Note: the PDK is modified. The flow below ran on ASAP7 with modified .lib files, in which the cells' delays, pin capacitances and power were randomly rescaled. The results are therefore not those of the original ASAP7. The other PDK files (.lef, .gds, wire RC) are unchanged.

## src/rtl/systolic_pkg.sv

```systemverilog
// rtl/systolic_pkg.sv - shared sizes, operand type and feeder FSM states for the systolic array
package systolic_pkg;

  localparam int systolic_size_c = 4;
  localparam int data_w_c        = 8;

  typedef logic [data_w_c-1:0] data_t;

  typedef enum logic [1:0] {
    IDLE,
    FEED,
    FLUSH,
    DONE
  } feed_state_e;

endpackage

```

## src/rtl/skew_delay_line.sv

```systemverilog
// rtl/skew_delay_line.sv - DEPTH-stage {valid,data} shift register with sync active-low clear
module skew_delay_line #(
  parameter int DEPTH  = 1,
  parameter int DATA_W = 8
) (
  input  logic              clk,
  input  logic              clr_n,
  input  logic              in_valid,
  input  logic [DATA_W-1:0] in_data,
  output logic              out_valid,
  output logic [DATA_W-1:0] out_data
);

  logic [DEPTH-1:0]             valid_sr;
  logic [DEPTH-1:0][DATA_W-1:0] data_sr;

  always_ff @(posedge clk) begin
    if (!clr_n) begin
      valid_sr <= '0;
      data_sr  <= '0;
    end else begin
      valid_sr[0] <= in_valid;
      data_sr[0]  <= in_data;
      for (int s = 1; s < DEPTH; s++) begin
        valid_sr[s] <= valid_sr[s-1];
        data_sr[s]  <= data_sr[s-1];
      end
    end
  end

  assign out_valid = valid_sr[DEPTH-1];
  assign out_data  = data_sr[DEPTH-1];

endmodule

```

## src/rtl/operand_skew_feeder.sv

```systemverilog
// rtl/operand_skew_feeder.sv - west-edge operand feeder applying triangular skew into the MAC array rows
module operand_skew_feeder
  import systolic_pkg::*;
#(
  parameter int SYSTOLIC_SIZE = systolic_size_c,
  parameter int DATA_W        = data_w_c,
  parameter int LEN_W         = 16
) (
  input  logic                            clk,
  input  logic                            rst_n,
  input  logic                            start,
  input  logic [LEN_W-1:0]                k_len,
  input  logic                            in_valid,
  output logic                            in_ready,
  input  logic [SYSTOLIC_SIZE*DATA_W-1:0] in_data,
  output logic [SYSTOLIC_SIZE*DATA_W-1:0] arr_data,
  output logic [SYSTOLIC_SIZE-1:0]        arr_valid,
  output logic                            busy,
  output logic                            done
);

  localparam int FLUSH_W = $clog2(SYSTOLIC_SIZE);
  localparam logic [FLUSH_W-1:0] FLUSH_LAST = FLUSH_W'(SYSTOLIC_SIZE - 1);

  feed_state_e        state;
  logic [LEN_W-1:0]   k_len_q;
  logic [LEN_W-1:0]   acc_cnt;
  logic [FLUSH_W-1:0] flush_cnt;
  logic               accept;

  assign in_ready = (state == FEED);
  assign accept   = in_valid && in_ready;

  // FLUSH lasts until the last vector has left lane N-1, so done follows the final lane output.
  always_ff @(posedge clk) begin
    if (!rst_n) begin
      state     <= IDLE;
      k_len_q   <= '0;
      acc_cnt   <= '0;
      flush_cnt <= '0;
      busy      <= 1'b0;
      done      <= 1'b0;
    end else begin
      done <= 1'b0;
      case (state)
        IDLE: begin
          if (start) begin
            k_len_q <= k_len;
            acc_cnt <= '0;
            if (k_len != '0) begin
              state <= FEED;
              busy  <= 1'b1;
            end else begin
              state <= DONE;
              done  <= 1'b1;
            end
          end
        end
        FEED: begin
          if (accept) begin
            acc_cnt <= acc_cnt + LEN_W'(1);
            if (acc_cnt == k_len_q - LEN_W'(1)) begin
              state     <= FLUSH;
              flush_cnt <= '0;
            end
          end
        end
        FLUSH: begin
          if (flush_cnt == FLUSH_LAST) begin
            state <= DONE;
            busy  <= 1'b0;
            done  <= 1'b1;
          end else begin
            flush_cnt <= flush_cnt + FLUSH_W'(1);
          end
        end
        DONE: begin
          state <= IDLE;
        end
        default: begin
          state <= IDLE;
          busy  <= 1'b0;
        end
      endcase
    end
  end

  // Non-handshake cycles inject zero bubbles so idle lanes always read as data 0.
  for (genvar i = 0; i < SYSTOLIC_SIZE; i++) begin : g_lane
    logic [DATA_W-1:0] lane_in;

    assign lane_in = accept ? in_data[i*DATA_W +: DATA_W] : '0;

    skew_delay_line #(
      .DEPTH  (i + 1),
      .DATA_W (DATA_W)
    ) u_delay (
      .clk       (clk),
      .clr_n     (rst_n),
      .in_valid  (accept),
      .in_data   (lane_in),
      .out_valid (arr_valid[i]),
      .out_data  (arr_data[i*DATA_W +: DATA_W])
    );
  end

endmodule
```

## config.mk

```make
export PLATFORM = asap7
export DESIGN_NAME = operand_skew_feeder
export DESIGN_NICKNAME = d
export VERILOG_FILES = /design/src/rtl/systolic_pkg.sv /design/src/rtl/skew_delay_line.sv /design/src/rtl/operand_skew_feeder.sv
export SDC_FILE = /design/constraint.sdc
export NUM_CORES = 1
export LEC_CHECK = 0
export BC_NLDM_LIB_FILES = /design/modified/asap7sc7p5t_AO_RVT_FF_nldm_211120.lib /design/modified/asap7sc7p5t_INVBUF_RVT_FF_nldm_220122.lib /design/modified/asap7sc7p5t_OA_RVT_FF_nldm_211120.lib /design/modified/asap7sc7p5t_SIMPLE_RVT_FF_nldm_211120.lib /design/modified/asap7sc7p5t_SEQ_RVT_FF_nldm_220123.lib
export BUFFER_PORTS_ARGS = -buffer_cell BUFx2_ASAP7_75t_R
export CAP_MARGIN = 20
export CORE_MARGIN = 3
export CORE_UTILIZATION = 44
export CORNER = BC
export CTS_CLUSTER_SIZE = 30
export DETAILED_ROUTE_END_ITERATION = 8
export PLACE_DENSITY = 0.78
export SYNTH_ARGS = -nofsm -noshare
export SYNTH_HDL_FRONTEND = slang
export SYNTH_HIERARCHICAL = 1
export SYNTH_MINIMUM_KEEP_SIZE = 0
export SYNTH_SLANG_ARGS = --single-unit
```

## constraint.sdc

```tcl
# times in ps, capacitances in fF
create_clock -name clk -period 760 [get_ports clk]
set_input_delay 190 -clock clk [delete_from_list [all_inputs] [get_ports clk]]
set_output_delay 190 -clock clk [all_outputs]
set_load 5 [all_outputs]
```

## asap7_excerpts/config.mk

```make
# Some lines of asap7/config.mk
# A value set with ?= is a default, which the design's own settings replace.
export DONT_USE_CELLS          = *x1p*_ASAP7* *xp*_ASAP7*
export DONT_USE_CELLS          += SDF* ICG*
export IO_PLACER_H             ?= M4
export IO_PLACER_V             ?= M5
export MIN_ROUTING_LAYER       ?= M2
export MIN_CLK_ROUTING_LAYER   ?= M4
export MAX_ROUTING_LAYER       ?= M7
```

## asap7_excerpts/tech.lef

```lef
# Some lines of asap7/lef/asap7_tech_1x_201209.lef
LAYER M2
  TYPE ROUTING ;
  DIRECTION HORIZONTAL ;
  WIDTH 0.018 ;
  PITCH 0.045 0.036 ;
END M2
LAYER M3
  TYPE ROUTING ;
  DIRECTION VERTICAL ;
  PITCH 0.036 ;
  WIDTH 0.018 ;
END M3
LAYER M4
  TYPE ROUTING ;
  DIRECTION HORIZONTAL ;
  PITCH 0.048 ;
  WIDTH 0.024 ;
END M4
LAYER M5
  TYPE ROUTING ;
  DIRECTION VERTICAL ;
  PITCH 0.048 ;
  WIDTH 0.024 ;
END M5
LAYER M6
  TYPE ROUTING ;
  DIRECTION HORIZONTAL ;
  PITCH 0.064 ;
  WIDTH 0.032 ;
END M6
LAYER M7
  TYPE ROUTING ;
  DIRECTION VERTICAL ;
  PITCH 0.064 ;
  WIDTH 0.032 ;
  TYPE ROUTING ;
  DIRECTION VERTICAL ;
END M7
# Some lines of asap7/lef/asap7sc7p5t_28_R_1x_220121a.lef
SITE asap7sc7p5t
  CLASS CORE ;
  SIZE 0.054 BY 0.270 ;
END asap7sc7p5t
```

## asap7_excerpts/setRC.tcl

```tcl
# Some lines of asap7/setRC.tcl
# Resistance in kohm and capacitance in fF, per um of wire. Final timing uses extracted values instead.
set_layer_rc -layer M2 -resistance 4.62311E-02 -capacitance 1.84542E-01
set_layer_rc -layer M3 -resistance 3.63251E-02 -capacitance 1.53955E-01
set_layer_rc -layer M4 -resistance 2.03083E-02 -capacitance 1.89434E-01
set_layer_rc -layer M5 -resistance 1.93005E-02 -capacitance 1.71593E-01
set_layer_rc -layer M6 -resistance 1.18619E-02 -capacitance 1.76146E-01
set_layer_rc -layer M7 -resistance 1.25311E-02 -capacitance 1.47030E-01
set_wire_rc -signal -resistance 3.23151E-02 -capacitance 1.73323E-01
set_wire_rc -clock -resistance 5.13971E-02 -capacitance 1.44549E-01
```

## asap7_excerpts/modified/cells.lib

```liberty
/* modified .lib: these are not the original PDK's values */
/* Excerpt of the modified library that the flow read. Cells: for some kinds of gate, the type with
   the most total area after synthesis of run 1. It also covers part of the worst setup path after
   synthesis of run 1. Some of that path's arcs have their delay table, with only the index points
   near the path's slews and loads. Of an arc's conditions, only those that set its delay on the
   path are kept. The other tables are samples, cut to their first index points. Units and nominal
   conditions, the same in each file, are given once. Everything else is left out. */
/* /design/modified/asap7sc7p5t_AO_RVT_FF_nldm_211120.lib (modified) */
library (asap7sc7p5t_AO_RVT_FF_nldm_211120) {
  delay_model : table_lookup;
  capacitive_load_unit (1,ff);
  leakage_power_unit : "1pW";
  time_unit : "1ps";
  voltage_unit : "1V";
  nom_voltage : 0.77;
  lu_table_template (delay_template_7x7_x1) {
    variable_1 : input_net_transition;
    variable_2 : total_output_net_capacitance;
  }
  cell (AOI21x1_ASAP7_75t_R) {
    area : 0.11664;
    leakage_power () {
      value : 143.811;
    }
    pin (Y) {
      direction : output;
      function : "(!A1 * !B) + (!A2 * !B)";
      timing () {
        related_pin : "A1";
        timing_sense : negative_unate;
        timing_type : combinational;
        cell_rise (delay_template_7x7_x1) {
          index_1 ("5, 10, 20");
          index_2 ("0.36, 0.72");
          values ( \
            "11.6379, 13.6585", \
            "13.4713, 15.7176", \
            "15.9797, 18.5662" \
          );
        }
      }
    }
    pin (A1) {
      direction : input;
      capacitance : 1.153;
    }
    pin (A2) {
      direction : input;
      capacitance : 1.01349;
    }
    pin (B) {
      direction : input;
      capacitance : 1.15471;
    }
  }
}
/* /design/modified/asap7sc7p5t_INVBUF_RVT_FF_nldm_220122.lib (modified) */
library (asap7sc7p5t_INVBUF_RVT_FF_nldm_211120) {
  lu_table_template (delay_template_7x7_x1) {
    variable_1 : input_net_transition;
    variable_2 : total_output_net_capacitance;
  }
  power_lut_template (power_template_7x7_x1) {
    variable_1 : input_transition_time;
    variable_2 : total_output_net_capacitance;
  }
  cell (BUFx2_ASAP7_75t_R) {
    area : 0.0729;
    leakage_power () {
      value : 152.213;
    }
    pin (Y) {
      direction : output;
      function : "A";
      timing () {
        related_pin : "A";
        timing_sense : positive_unate;
        timing_type : combinational;
        cell_rise (delay_template_7x7_x1) {
          index_1 ("5, 10, 20");
          index_2 ("1.44, 2.88");
          values ( \
            "18.6078, 21.9614", \
            "20.8438, 24.1888", \
            "24.8062, 28.1303" \
          );
        }
      }
    }
    pin (A) {
      direction : input;
      capacitance : 0.577042;
    }
  }
  cell (INVx1_ASAP7_75t_R) {
    area : 0.04374;
    leakage_power () {
      value : 42.4011;
    }
    pin (Y) {
      direction : output;
      function : "!A";
      timing () {
        related_pin : "A";
        timing_sense : negative_unate;
        timing_type : combinational;
        cell_rise (delay_template_7x7_x1) {
          index_1 ("5, 10");
          index_2 ("0.72, 1.44, 2.88");
          values ( \
            "6.43508, 8.88193, 13.6732", \
            "8.26634, 10.9655, 15.7353" \
          );
        }
      }
      internal_power () {
        related_pin : "A";
        rise_power (power_template_7x7_x1) {
          index_1 ("5, 10");
          index_2 ("0.72, 1.44, 2.88");
          values ( \
            "0.129575, 0.13345, 0.13663", \
            "0.124758, 0.12709, 0.129451" \
          );
        }
      }
    }
    pin (A) {
      direction : input;
      capacitance : 0.731576;
    }
  }
}
/* /design/modified/asap7sc7p5t_OA_RVT_FF_nldm_211120.lib (modified) */
library (asap7sc7p5t_OA_RVT_FF_nldm_211120) {
  lu_table_template (delay_template_7x7_x1) {
    variable_1 : input_net_transition;
    variable_2 : total_output_net_capacitance;
  }
  cell (OA211x2_ASAP7_75t_R) {
    area : 0.11664;
    leakage_power () {
      value : 103.278;
    }
    pin (Y) {
      direction : output;
      function : "(A1 * B * C) + (A2 * B * C)";
    }
    pin (A1) {
      direction : input;
      capacitance : 0.470814;
    }
    pin (A2) {
      direction : input;
      capacitance : 0.496265;
    }
    pin (B) {
      direction : input;
      capacitance : 0.380205;
    }
    pin (C) {
      direction : input;
      capacitance : 0.389117;
    }
  }
  cell (OA21x2_ASAP7_75t_R) {
    area : 0.10206;
    pin (Y) {
      direction : output;
      function : "(A1 * B) + (A2 * B)";
      timing () {
        related_pin : "B";
        timing_sense : positive_unate;
        timing_type : combinational;
        when : "(A1 * !A2)";
        cell_fall (delay_template_7x7_x1) {
          index_1 ("20, 40");
          index_2 ("1.44, 2.88, 5.76");
          values ( \
            "34.45, 38.8186, 46.3298", \
            "43.38, 48.0346, 55.7696" \
          );
        }
      }
    }
    pin (A1) {
      direction : input;
      capacitance : 0.537971;
    }
    pin (A2) {
      direction : input;
      capacitance : 0.564186;
    }
    pin (B) {
      direction : input;
      capacitance : 0.553599;
    }
  }
}
/* /design/modified/asap7sc7p5t_SIMPLE_RVT_FF_nldm_211120.lib (modified) */
library (asap7sc7p5t_SIMPLE_RVT_FF_nldm_250407) {
  lu_table_template (delay_template_7x7) {
    variable_1 : input_net_transition;
    variable_2 : total_output_net_capacitance;
  }
  power_lut_template (power_template_7x7) {
    variable_1 : input_transition_time;
    variable_2 : total_output_net_capacitance;
  }
  cell (AND2x2_ASAP7_75t_R) {
    area : 0.08748;
    cell_leakage_power : 116.979;
    leakage_power () {
      value : 116.979;
    }
    pin (Y) {
      direction : output;
      function : "(A * B)";
      internal_power () {
        related_pin : "B";
        rise_power (power_template_7x7) {
          index_1 ("5, 10");
          index_2 ("1.44, 2.88, 5.76");
          values ( \
            "0.756491, 0.781753, 0.806068", \
            "0.745052, 0.767133, 0.793908" \
          );
        }
      }
    }
    pin (A) {
      direction : input;
      capacitance : 0.537251;
    }
    pin (B) {
      direction : input;
      capacitance : 0.54816;
    }
  }
  cell (AND3x1_ASAP7_75t_R) {
    area : 0.08748;
    pin (Y) {
      direction : output;
      function : "(A * B * C)";
      timing () {
        related_pin : "C";
        timing_sense : positive_unate;
        timing_type : combinational;
        cell_rise (delay_template_7x7) {
          index_1 ("10, 20");
          index_2 ("0.72, 1.44");
          values ( \
            "19.9405, 22.8528", \
            "21.2829, 24.205" \
          );
        }
      }
    }
    pin (A) {
      direction : input;
      capacitance : 0.620656;
    }
    pin (B) {
      direction : input;
      capacitance : 0.581825;
    }
    pin (C) {
      direction : input;
      capacitance : 0.613146;
    }
  }
  cell (NAND2x1_ASAP7_75t_R) {
    area : 0.08748;
    cell_leakage_power : 106.613;
    leakage_power () {
      value : 106.613;
    }
    pin (Y) {
      direction : output;
      function : "(!A) + (!B)";
      timing () {
        related_pin : "B";
        timing_sense : negative_unate;
        timing_type : combinational;
        cell_fall (delay_template_7x7) {
          index_1 ("5, 10");
          index_2 ("0.72, 1.44");
          values ( \
            "7.16226, 9.31959", \
            "8.76259, 11.3461" \
          );
        }
      }
    }
    pin (A) {
      direction : input;
      capacitance : 1.13293;
    }
    pin (B) {
      direction : input;
      capacitance : 1.13458;
    }
  }
  cell (NOR2x1_ASAP7_75t_R) {
    area : 0.08748;
    cell_leakage_power : 52.2951;
    leakage_power () {
      value : 52.2951;
    }
    pin (Y) {
      direction : output;
      function : "(!A * !B)";
      timing () {
        related_pin : "A";
        timing_sense : negative_unate;
        timing_type : combinational;
        cell_rise (delay_template_7x7) {
          index_1 ("5, 10, 20");
          index_2 ("0.72, 1.44");
          values ( \
            "12.9051, 16.4981", \
            "15.2232, 18.9308", \
            "18.2095, 22.6301" \
          );
        }
      }
    }
    pin (A) {
      direction : input;
      capacitance : 1.1766;
    }
    pin (B) {
      direction : input;
      capacitance : 1.19253;
    }
  }
  cell (OR4x1_ASAP7_75t_R) {
    area : 0.10206;
    cell_leakage_power : 118.825;
    leakage_power () {
      value : 118.825;
    }
    pin (Y) {
      direction : output;
      function : "(A) + (B) + (C) + (D)";
      timing () {
        related_pin : "D";
        timing_sense : positive_unate;
        timing_type : combinational;
        cell_fall (delay_template_7x7) {
          index_1 ("20, 40, 80");
          index_2 ("1.44, 2.88, 5.76");
          values ( \
            "38.9409, 44.9122, 54.9559", \
            "42.0369, 48.0943, 58.2238", \
            "46.4621, 52.6707, 63.0189" \
          );
        }
      }
    }
    pin (A) {
      direction : input;
      capacitance : 0.716054;
    }
    pin (B) {
      direction : input;
      capacitance : 0.668873;
    }
    pin (C) {
      direction : input;
      capacitance : 0.667444;
    }
    pin (D) {
      direction : input;
      capacitance : 0.687183;
    }
  }
  cell (OR5x1_ASAP7_75t_R) {
    area : 0.11664;
    pin (Y) {
      direction : output;
      function : "(A) + (B) + (C) + (D) + (E)";
      timing () {
        related_pin : "D";
        timing_sense : positive_unate;
        timing_type : combinational;
        cell_fall (delay_template_7x7) {
          index_1 ("20, 40, 80");
          index_2 ("2.88, 5.76");
          values ( \
            "53.2378, 64.0394", \
            "56.8538, 67.6653", \
            "62.0704, 73.1644" \
          );
        }
      }
    }
    pin (A) {
      direction : input;
      capacitance : 0.618401;
    }
    pin (B) {
      direction : input;
      capacitance : 0.569501;
    }
    pin (C) {
      direction : input;
      capacitance : 0.567317;
    }
    pin (D) {
      direction : input;
      capacitance : 0.567759;
    }
    pin (E) {
      direction : input;
      capacitance : 0.612197;
    }
  }
  cell (XNOR2x2_ASAP7_75t_R) {
    area : 0.16038;
    cell_leakage_power : 145.103;
    leakage_power () {
      value : 145.103;
    }
    pin (Y) {
      direction : output;
      function : "(A * B) + (!A * !B)";
    }
    pin (A) {
      direction : input;
      capacitance : 1.11471;
    }
    pin (B) {
      direction : input;
      capacitance : 1.04477;
    }
  }
  cell (XOR2x2_ASAP7_75t_R) {
    area : 0.16038;
    pin (Y) {
      direction : output;
      function : "(A * !B) + (!A * B)";
      timing () {
        related_pin : "B";
        timing_sense : non_unate;
        timing_type : combinational;
        cell_rise (delay_template_7x7) {
          index_1 ("20, 40");
          index_2 ("1.44, 2.88");
          values ( \
            "58.1222, 63.5002", \
            "67.2013, 72.5552" \
          );
        }
      }
    }
    pin (A) {
      direction : input;
      capacitance : 1.0257;
    }
    pin (B) {
      direction : input;
      capacitance : 1.11419;
    }
  }
}
/* /design/modified/asap7sc7p5t_SEQ_RVT_FF_nldm_220123.lib (modified) */
library (asap7sc7p5t_SEQ_RVT_FF_nldm_220123) {
  lu_table_template (delay_template_7x7) {
    variable_1 : input_net_transition;
    variable_2 : total_output_net_capacitance;
  }
  power_lut_template (passive_power_template_7x1) {
    variable_1 : input_transition_time;
  }
  cell (DFFHQNx1_ASAP7_75t_R) {
    area : 0.2916;
    leakage_power () {
      value : 227.554;
    }
    pin (QN) {
      direction : output;
      function : "IQN";
      timing () {
        related_pin : "CLK";
        timing_sense : non_unate;
        timing_type : rising_edge;
        cell_rise (delay_template_7x7) {
          index_1 ("5, 10");
          index_2 ("0.72, 1.44, 2.88");
          values ( \
            "65.4845, 71.9472, 82.5138", \
            "68.5359, 74.9214, 85.5001" \
          );
        }
      }
    }
    pin (CLK) {
      direction : input;
      capacitance : 0.50635;
      internal_power () {
        when : "(!D * !QN)";
        fall_power (passive_power_template_7x1) {
          index_1 ("5, 10");
          values ( \
            "0.722639, 0.716806" \
          );
        }
      }
    }
    pin (D) {
      direction : input;
      capacitance : 0.602709;
    }
    ff (IQN,IQNN) {
      clocked_on : "CLK";
      next_state : "!D";
    }
  }
}
```

The following results are with the modified .lib, not the original.
# The excerpt's cells in the synthesized netlist of run 1
synth_cell_usage:
  columns: ["cell_type", "count", "area_um2"]
  rows:
  - ["DFFHQNx1", 128, 37.325]
  - ["AND2x2", 123, 10.760]
  - ["INVx1", 101, 4.418]
  - ["BUFx2", 53, 3.864]
  - ["XNOR2x2", 15, 2.406]
  - ["XOR2x2", 14, 2.245]
  - ["OA211x2", 19, 2.216]
  - ["NAND2x1", 24, 2.100]
  - ["AND3x1", 16, 1.400]
  - ["OR4x1", 8, 0.816]
  - ["AOI21x1", 5, 0.583]
  - ["OA21x2", 5, 0.510]
  - ["NOR2x1", 4, 0.350]
  - ["OR5x1", 3, 0.350]
  - ["types not in the excerpt (21)", 61, 7.582]
  - ["all cells", 579, 76.924]

# Cell delays on the worst setup path before layout of run 1
# Ideal clock, no wire load.
synth_path_start:
  kind: "in2reg"
  input_arrival_ps: 190.0
synth_arcs:
  columns: ["cell_type", "arc", "edge_in_out", "input_slew_ps", "fanout", "load_fF", "cell_delay_ps", "t_out_ps"]
  rows:
  - ["NAND2x1", "B->Y", "rise->fall", 0.0, 2, 1.17, 6.6, 196.6]
  - ["OA21x2", "B->Y", "fall->fall", 23.7, 4, 2.97, 40.7, 237.4]
  - ["OR5x1", "D->Y", "fall->fall", 26.7, 4, 3.02, 54.9, 292.3]
  - ["OR4x1", "D->Y", "fall->fall", 30.6, 4, 3.44, 48.6, 340.9]
  - ["OR4x1", "D->Y", "fall->fall", 30.8, 2, 1.68, 41.6, 382.5]
  - ["XOR2x2", "B->Y", "fall->rise", 20.2, 1, 0.61, 55.1, 437.6]
  - ["AND3x1", "C->Y", "rise->rise", 14.8, 1, 0.60, 20.1, 457.7]
synth_capture:
  arrival_ps: 457.7
  t_required_ps: 730.1
  setup_slack_ps: 272.3

The following results are with the modified .lib, not the original.
==> out/results.md, run 1 <==
| Parameter | Reported |
| --- | --- |
| Overall routed net length | 1280 um |
| Max-cap violations | 0 |
| Core outline area | 171 um2 |
| Portion of the post-synthesis area used by sequential elements | 0.485 |
| Maximum fanout along the worst path | 8 |
| Post-CTS Resized | 0 |
| Clock Tree Root | BUFx4_ASAP7_75t_R |
| Worst VDD drop | 1.77 mV |
| Count of filler cells inserted in the layout | 799 |
| M2 WL | 491 um |
| Area added between synthesis and finish | 12.8% |
| Antenna diodes | 0 |
| Highest cell delay on the worst timing path | 114 ps |
| Number of instances in the synthesized netlist | 579 |
| Buffer depth of the longest clock path | 2 |
| Async set-or-reset flop fraction in the synthesized netlist | 0 |
| Remaining number of nets flagged by the antenna check after routing | 0 |
| Final routed wire length divided by cell count | 1.74 um |
| Initial standard-cell utilization of the core | 0.450 |
| Clk pin slew, worst setup/hold paths | 17 ps |
| Number of clock sinks | 128 |
| Leakage Power | 0.0809 uW |
| Synthesized area | 76.9 um2 |
| Worst setup path category | flop to output pin |
| Synthesized area divided by synthesized cell count | 0.133 um2 |
| Total via count in the routed design | 4,217 |
| Half-perimeter wire length of the detailed placement result | 991 um |
| Worst-margin pin slew | 216 ps |
| Critical path launch point type | flop |
| M4 routed WL | 165 um |
| Count of endpoints failing hold in the final timing report | 0 |
| Height of the die | 19.2 um |
| Prevailing post-synth register cell | DFFHQNx1_ASAP7_75t_R |
| Worst rel slew slack | 0.324 |
| Global routing usage summed across all routing layers | 0.0426 |
| CP Data Arrival Time | 314 ps |
| Detailed-routing iteration count for the pre-antenna-repair pass | 4 |
| Fraction of final layout cells sized beyond drive strength 1 | 0.489 |
| Total of buffers placed on input and output ports | 90 |
| Total power divided by cell area | 7060 nW/um2 |
| Total of warnings raised by yosys | 36 |
| Worst min-delay path class | flop to flop |
| Synthesized netlist net count | 631 |
| Number of storage elements in the synthesis netlist | 128 |
| Total global routing overflow | 0 |
| Clock latency at the later pin of the worst-skew pair | 92 ps |
| RSZ-0062 raised after global routing | no |
| Delay-heaviest family, CP | flip-flops |
| Sequential cell area | 37.3 um2 |
| M3 wire length | 545 um |
| CP endpoint kind | output pin |
| Area of the multi-input gates | 29.8 um2 |
| Count of hold buffers inserted by post-cts repair | 0 |
| TritonCTS clock tree | done |
| Deepest level of the CTS H-tree | 4 |
| Final hold slack | 64.4 ps |
| Post-CTS setup buffers | 0 |
| Wire length of the first global-routing pass | 1980 um |
| Total CTS buffers | 17 |
| Data required time of the critical path | 570 ps |
| Full die area | 369 um2 |
| Ports | 91 |
| Net total in the final layout | 678 |
| Min Clock Period, post-route | 504 ps |
| Final max-slew violation count | 0 |
| Clk_skew | 6.53 ps |
| Rows | 48 |
| Cell breakdown of the critical path | NAND2x1 > INVx1 > BUFx2 |
| Final GP Congestion | 0.536 |
| Period utilisation layout | 0.663 |
| Vias in the first global route | 4,090 |
| Die W | 19.2 um |
| # setup viols final | 0 |
| Run status | complete, no violations |
| DRC violation count after routing | 0 |
| Worst-path cell with the longest stage delay | DFFHQNx1_ASAP7_75t_R |
| Count of cell types in the netlist | 35 |
| Largest net degree at the start of global routing | 78 |
| Buffering stage count on the worst path with inverters included | 2 |
| Drt initial violations | 74 |
| Fmax | 1980 MHz |
| Total negative slack for setup checks | 0 ps |
| Via/cell ratio | 5.75 |
-- logic make-up (layout without fill, tap and decap cells) --
| group | count (synthesis) | after routing | share of synthesized area |
|---|---|---|---|
| compound gates | 48 | 48 | 0.0713 |
| xor+xnor | 31 | 31 | 0.0650 |
| buf+inv | 166 | 225 | 0.128 |
| flops | 128 | 128 | 0.485 |
| simple gates | 206 | 206 | 0.251 |
-- worst min-delay path, cell delays in order (launching register included) --
cell,delay [ps]
DFFHQNx1_ASAP7_75t_R,69
INVx1_ASAP7_75t_R,8
AND2x2_ASAP7_75t_R,17
-- metal layers --
layer  global-route usage  vias up  part of all wire
M3                 0.0762      196              0.43
M6                      0        0                 0
M1                      -     1829                 -
M7                      0        -                 0
M5                 0.0208        0             0.059
M4                 0.0314       57              0.13
M2                 0.0825     2135              0.38
-- where the power goes --
part	switching (uW)	leakage, uW	total, uW	internal (uW)
Clock	108	0.00902	268	161
Combinational	28.9	0.0401	75.9	46.9
Sequential	7.61	0.0317	268	261
Total	144	0.0809	613	468
-- layout make-up --
class | count | area share
clock buffer | 23 | 0.0576
clock inverter | 8 | 0.00739
inverter | 103 | 0.0526
multi-input combinational | 285 | 0.343
sequential | 128 | 0.430
tap | 96 | 0.0323
timing repair buffer | 91 | 0.0768
-- worst paths after layout --
| check | startpoint | to | cells past startpoint | slack (ps) |
|---|---|---|---|---|
| max reg2reg | state[1]$_SDFFE_PN0P_ | acc_cnt[11]$_SDFFE_PN0P_ | 7 | 333 |
| max | state[1]$_SDFFE_PN0P_ | in_ready | 3 | 256 |
| min | g_lane[3].u_delay/data_sr[22]$_SDFF_PN0_ | g_lane[3].u_delay/out_data[6]$_SDFF_PN0_ | 2 | 64 |
| min reg2reg | g_lane[3].u_delay/data_sr[22]$_SDFF_PN0_ | g_lane[3].u_delay/out_data[6]$_SDFF_PN0_ | 2 | 64 |
-- per-stage QoR --
step | setup WS (ps) | cells | area [um2] | power, uW | util
finish | 256 | 734 | 86.8 | 613 | 0.508
global route | 244 | 734 | 86.8 | 628 | 0.508
CTS | 250 | 734 | 86.8 | 617 | 0.508
detailed placement | 237 | 703 | 81.1 | 354 | 0.475
global placement | 242 | 703 | 81.1 | 352 | 0.475
floorplan | 272 | 579 | 76.9 | 346 | -
-- flip-flops by register name, summed over array words and instances (netlist names) --
register	flops
k_len_q	16
state	2
busy	1
g_lane.u_delay/out_valid	1
g_lane.u_delay/data_sr	48
done	1
g_lane.u_delay/valid_sr	9
g_lane.u_delay/out_data	32
flush_cnt	2
acc_cnt	16
-- cells in the mapped netlist (2+ instances only) --
cell type             count  share of area
BUFx6f_ASAP7_75t_R        9          0.017
AO32x1_ASAP7_75t_R        2         0.0030
AND2x4_ASAP7_75t_R        3         0.0057
NOR2x1_ASAP7_75t_R        4         0.0045
AO21x1_ASAP7_75t_R        6         0.0068
AOI21x1_ASAP7_75t_R       5         0.0076
AND4x1_ASAP7_75t_R       10          0.013
OAI21x1_ASAP7_75t_R       8          0.012
INVx1_ASAP7_75t_R       101          0.057
OR5x1_ASAP7_75t_R         3         0.0045
AND2x2_ASAP7_75t_R      123           0.14
AND3x1_ASAP7_75t_R       16          0.018
OA211x2_ASAP7_75t_R      19          0.029
DFFHQNx1_ASAP7_75t_R    128           0.49
XOR2x2_ASAP7_75t_R       14          0.029
OR2x2_ASAP7_75t_R         3         0.0034
AND5x2_ASAP7_75t_R        3          0.011
NAND2x1_ASAP7_75t_R      24          0.027
OA21x2_ASAP7_75t_R        5         0.0066
BUFx2_ASAP7_75t_R        53          0.050
XNOR2x2_ASAP7_75t_R      15          0.031
OR3x1_ASAP7_75t_R         5         0.0057
OR4x1_ASAP7_75t_R         8          0.011
-- cell usage in the layout (no fill, tap or decap), types with 2 or more instances in the layout --
| cell | count |
|---|---|
| AND2x2_ASAP7_75t_R | 123 |
| AND2x4_ASAP7_75t_R | 3 |
| AND3x1_ASAP7_75t_R | 16 |
| AND4x1_ASAP7_75t_R | 10 |
| AND5x2_ASAP7_75t_R | 3 |
| AO21x1_ASAP7_75t_R | 6 |
| AO32x1_ASAP7_75t_R | 2 |
| AOI21x1_ASAP7_75t_R | 5 |
| BUFx10_ASAP7_75t_R | 16 |
| BUFx16f_ASAP7_75t_R | 4 |
| BUFx2_ASAP7_75t_R | 89 |
| BUFx3_ASAP7_75t_R | 2 |
| BUFx8_ASAP7_75t_R | 2 |
| DFFHQNx1_ASAP7_75t_R | 128 |
| INVx1_ASAP7_75t_R | 101 |
| INVx2_ASAP7_75t_R | 3 |
| INVx3_ASAP7_75t_R | 2 |
| INVx4_ASAP7_75t_R | 3 |
| INVx5_ASAP7_75t_R | 2 |
| NAND2x1_ASAP7_75t_R | 24 |
| NOR2x1_ASAP7_75t_R | 4 |
| OA211x2_ASAP7_75t_R | 19 |
| OA21x2_ASAP7_75t_R | 5 |
| OAI21x1_ASAP7_75t_R | 8 |
| OR2x2_ASAP7_75t_R | 3 |
| OR3x1_ASAP7_75t_R | 5 |
| OR4x1_ASAP7_75t_R | 8 |
| OR5x1_ASAP7_75t_R | 3 |
| XNOR2x2_ASAP7_75t_R | 15 |
| XOR2x2_ASAP7_75t_R | 14 |
Note: power is estimated with default switching activity, not from simulation.
==> inputs of run 2 (changes only) <==
clock period = 475 ps   (was 760 ps; I/O delays follow)
The following results are with the modified .lib, not the original.
==> out/results.md, run 2 (synthesis gave the netlist of run 1 again) <==
| Parameter | Reported | vs previous |
| --- | --- | --- |
| Run status | complete, no violations |  |
| Data required time of the critical path | 356 ps | -214 ps |
| Final GP Congestion | 0.530 | -1.1% |
| CP Data Arrival Time | 305 ps | -9 ps |
| Worst setup path category | flop to output pin |  |
| Half-perimeter wire length of the detailed placement result | 1010 um | +1.9% |
| Post-CTS setup buffers | 0 | unchanged |
| Detailed-routing iteration count for the pre-antenna-repair pass | 4 | unchanged |
| Post-CTS Resized | 0 | unchanged |
| Buffer depth of the longest clock path | 2 | unchanged |
| Total via count in the routed design | 4,230 | +0.31% |
| Total negative slack for setup checks | 0 ps | unchanged |
| Highest cell delay on the worst timing path | 108 ps | -6 ps |
| Total power divided by cell area | 11,200 nW/um2 | +58% |
| Area of the multi-input gates | 29.8 um2 | unchanged |
| Net total in the final layout | 683 | +0.74% |
| Sequential cell area | 37.3 um2 | unchanged |
| # setup viols final | 0 | unchanged |
| Initial standard-cell utilization of the core | 0.450 | unchanged |
| Largest register FFs | 48 | unchanged |
| Final routed wire length divided by cell count | 1.74 um | about the same |
| M4 routed WL | 175 um | +6.1% |
| Total of buffers placed on input and output ports | 90 | unchanged |
| Worst VDD drop | 3.22 mV | +82% |
| Final hold slack | 44.7 ps | -19.8 ps |
| TritonCTS clock tree | done |  |
| Most common cell after layout, fill and taps aside | DFFHQNx1_ASAP7_75t_R |  |
| Beginning of the worst hold path | in_data[20] |  |
| Instance count after placement with tap cells included | 708 | +0.71% |
| Count of filler cells inserted in the layout | 783 | -2.0% |
| Critical path launch point type | flop |  |
| Leakage Power | 0.0814 uW | +0.62% |
| Die W | 19.2 um | unchanged |
| Antenna diodes | 0 | unchanged |
| Buffering stage count on the worst path with inverters included | 3 | +1 |
| Overall routed net length | 1290 um | +0.78% |
| Clk pin slew, worst setup/hold paths | 17 ps | about the same |
| Total CTS buffers | 17 | unchanged |
| Worst rel slew slack | 0.526 | +0.201 |
| Clock latency at the later pin of the worst-skew pair | 94 ps | +2 ps |
| Total global routing overflow | 0 | unchanged |
| RSZ-0062 raised after global routing | no |  |
| Full die area | 369 um2 | unchanged |
| First element of the critical path | state[0]$_SDFFE_PN0P_ |  |
| M3 wire length | 548 um | +0.55% |
| Ports | 91 | unchanged |
| Post-route insts no fill | 740 | +0.82% |
| Via/cell ratio | 5.72 | -0.51% |
| Cell breakdown of the critical path | INVx4 > NAND2x1 > INVx1 > BUFx2 |  |
| M2 WL | 493 um | +0.41% |
| Rows | 48 | unchanged |
| Vias in the first global route | 4,104 | +0.34% |
| Core outline area | 171 um2 | unchanged |
| Deepest level of the CTS H-tree | 4 | unchanged |
| Largest net degree at the start of global routing | 70 | -10% |
| Drt initial violations | 99 | +34% |
| CP endpoint kind | output pin |  |
| Count of endpoints failing hold in the final timing report | 0 | unchanged |
| Area added between synthesis and finish | 13.2% |  |
| Worst min-delay path class | primary input to flop |  |
| Max-cap violations | 0 | unchanged |
| Startpoint of the most critical register-to-register path | state[0]$_SDFFE_PN0P_ |  |
| Top library cells by usage in the layout, fill and taps aside | DFFHQNx1_ASAP7_75t_R (128), AND2x2_ASAP7_75t_R (123), INVx1_ASAP7_75t_R (101), BUFx2_ASAP7_75t_R (89), NAND2x1_ASAP7_75t_R (24) |  |
| Delay-heaviest family, CP | flip-flops |  |
| Final Core Density | 0.510 | +0.00205 |
| Fmax | 2360 MHz |  |
| Maximum fanout along the worst path | 7 | -1 |
| Worst-path cell with the longest stage delay | DFFHQNx1_ASAP7_75t_R |  |
| Global routing usage summed across all routing layers | 0.0434 | +0.000779 |
| DRC violation count after routing | 0 | unchanged |
| Final max-slew violation count | 0 | unchanged |
| Period utilisation layout | 0.893 |  |
| Count of hold buffers inserted by post-cts repair | 0 | unchanged |
| Placement Cell Area | 81.5 um2 | +0.54% |
| Min Clock Period, post-route | 424 ps |  |
| Clock Tree Root | BUFx4_ASAP7_75t_R |  |
| Fraction of final layout cells sized beyond drive strength 1 | 0.494 | +0.00476 |
| Register with the highest flop count | g_lane.u_delay/data_sr |  |
| Height of the die | 19.2 um | unchanged |
| Number of clock sinks | 128 | unchanged |
| Worst-margin pin slew | 152 ps | -64.4 ps |
| Remaining number of nets flagged by the antenna check after routing | 0 | unchanged |
| Clk_skew | 7.33 ps | +0.798 ps |
| Final standard cell area without fillers | 87.1 um2 | +0.40% |
| Wire length of the first global-routing pass | 2030 um | +2.4% |
## run 2: worst reg2reg max path: stages (launching register included)
cell and delay (ps):
DFFHQNx1_ASAP7_75t_R 106, OA21x2_ASAP7_75t_R 65, OR5x1_ASAP7_75t_R 58, OR4x1_ASAP7_75t_R 52, OR4x1_ASAP7_75t_R 43, XOR2x2_ASAP7_75t_R 56, AND3x1_ASAP7_75t_R 21
## run 2: stage by stage
stage	setup slack, ps	power (uW)
final	51.0	973
after global routing	39.1	997
after CTS	51.4	977
after detailed placement	23.3	565
after global placement	27.4	564
after floorplan	58.6	554
## run 2: layer usage
| metal | GRT usage | vias to the layer above | share of wire |
|---|---|---|---|
| M1 | - | 1840 | - |
| M5 | 0.0179 | 2 | 0.055 |
| M7 | 0 | - | 0 |
| M2 | 0.0869 | 2127 | 0.38 |
| M6 | 0 | 0 | 0 |
| M4 | 0.0335 | 53 | 0.14 |
| M3 | 0.0765 | 208 | 0.43 |
## run 2: final cells by class
class,count,area share
clock inverter,9,0.00803
tap,96,0.0321
sequential,128,0.429
clock buffer,23,0.0557
inverter,103,0.0524
multi-input combinational,285,0.342
timing repair buffer,96,0.0815
## run 2: report_power, final
| group | internal [uW] | switching (uW) | leakage [uW] |
|---|---|---|---|
| registers | 417 | 11.5 | 0.0317 |
| logic | 74.3 | 47.5 | 0.0409 |
| clock network | 250 | 172 | 0.00876 |
## run 2: worst paths after layout
| check | end | slack [ps] | depth (start not counted) |
|---|---|---|---|
| hold / removal | g_lane[2].u_delay/data_sr[4]$_SDFF_PN0_ | 45 | 3 |
| setup reg to reg | acc_cnt[11]$_SDFFE_PN0P_ | 55 | 6 |
| hold reg to reg | g_lane[3].u_delay/data_sr[20]$_SDFF_PN0_ | 64 | 2 |
| setup / recovery | in_ready | 51 | 4 |
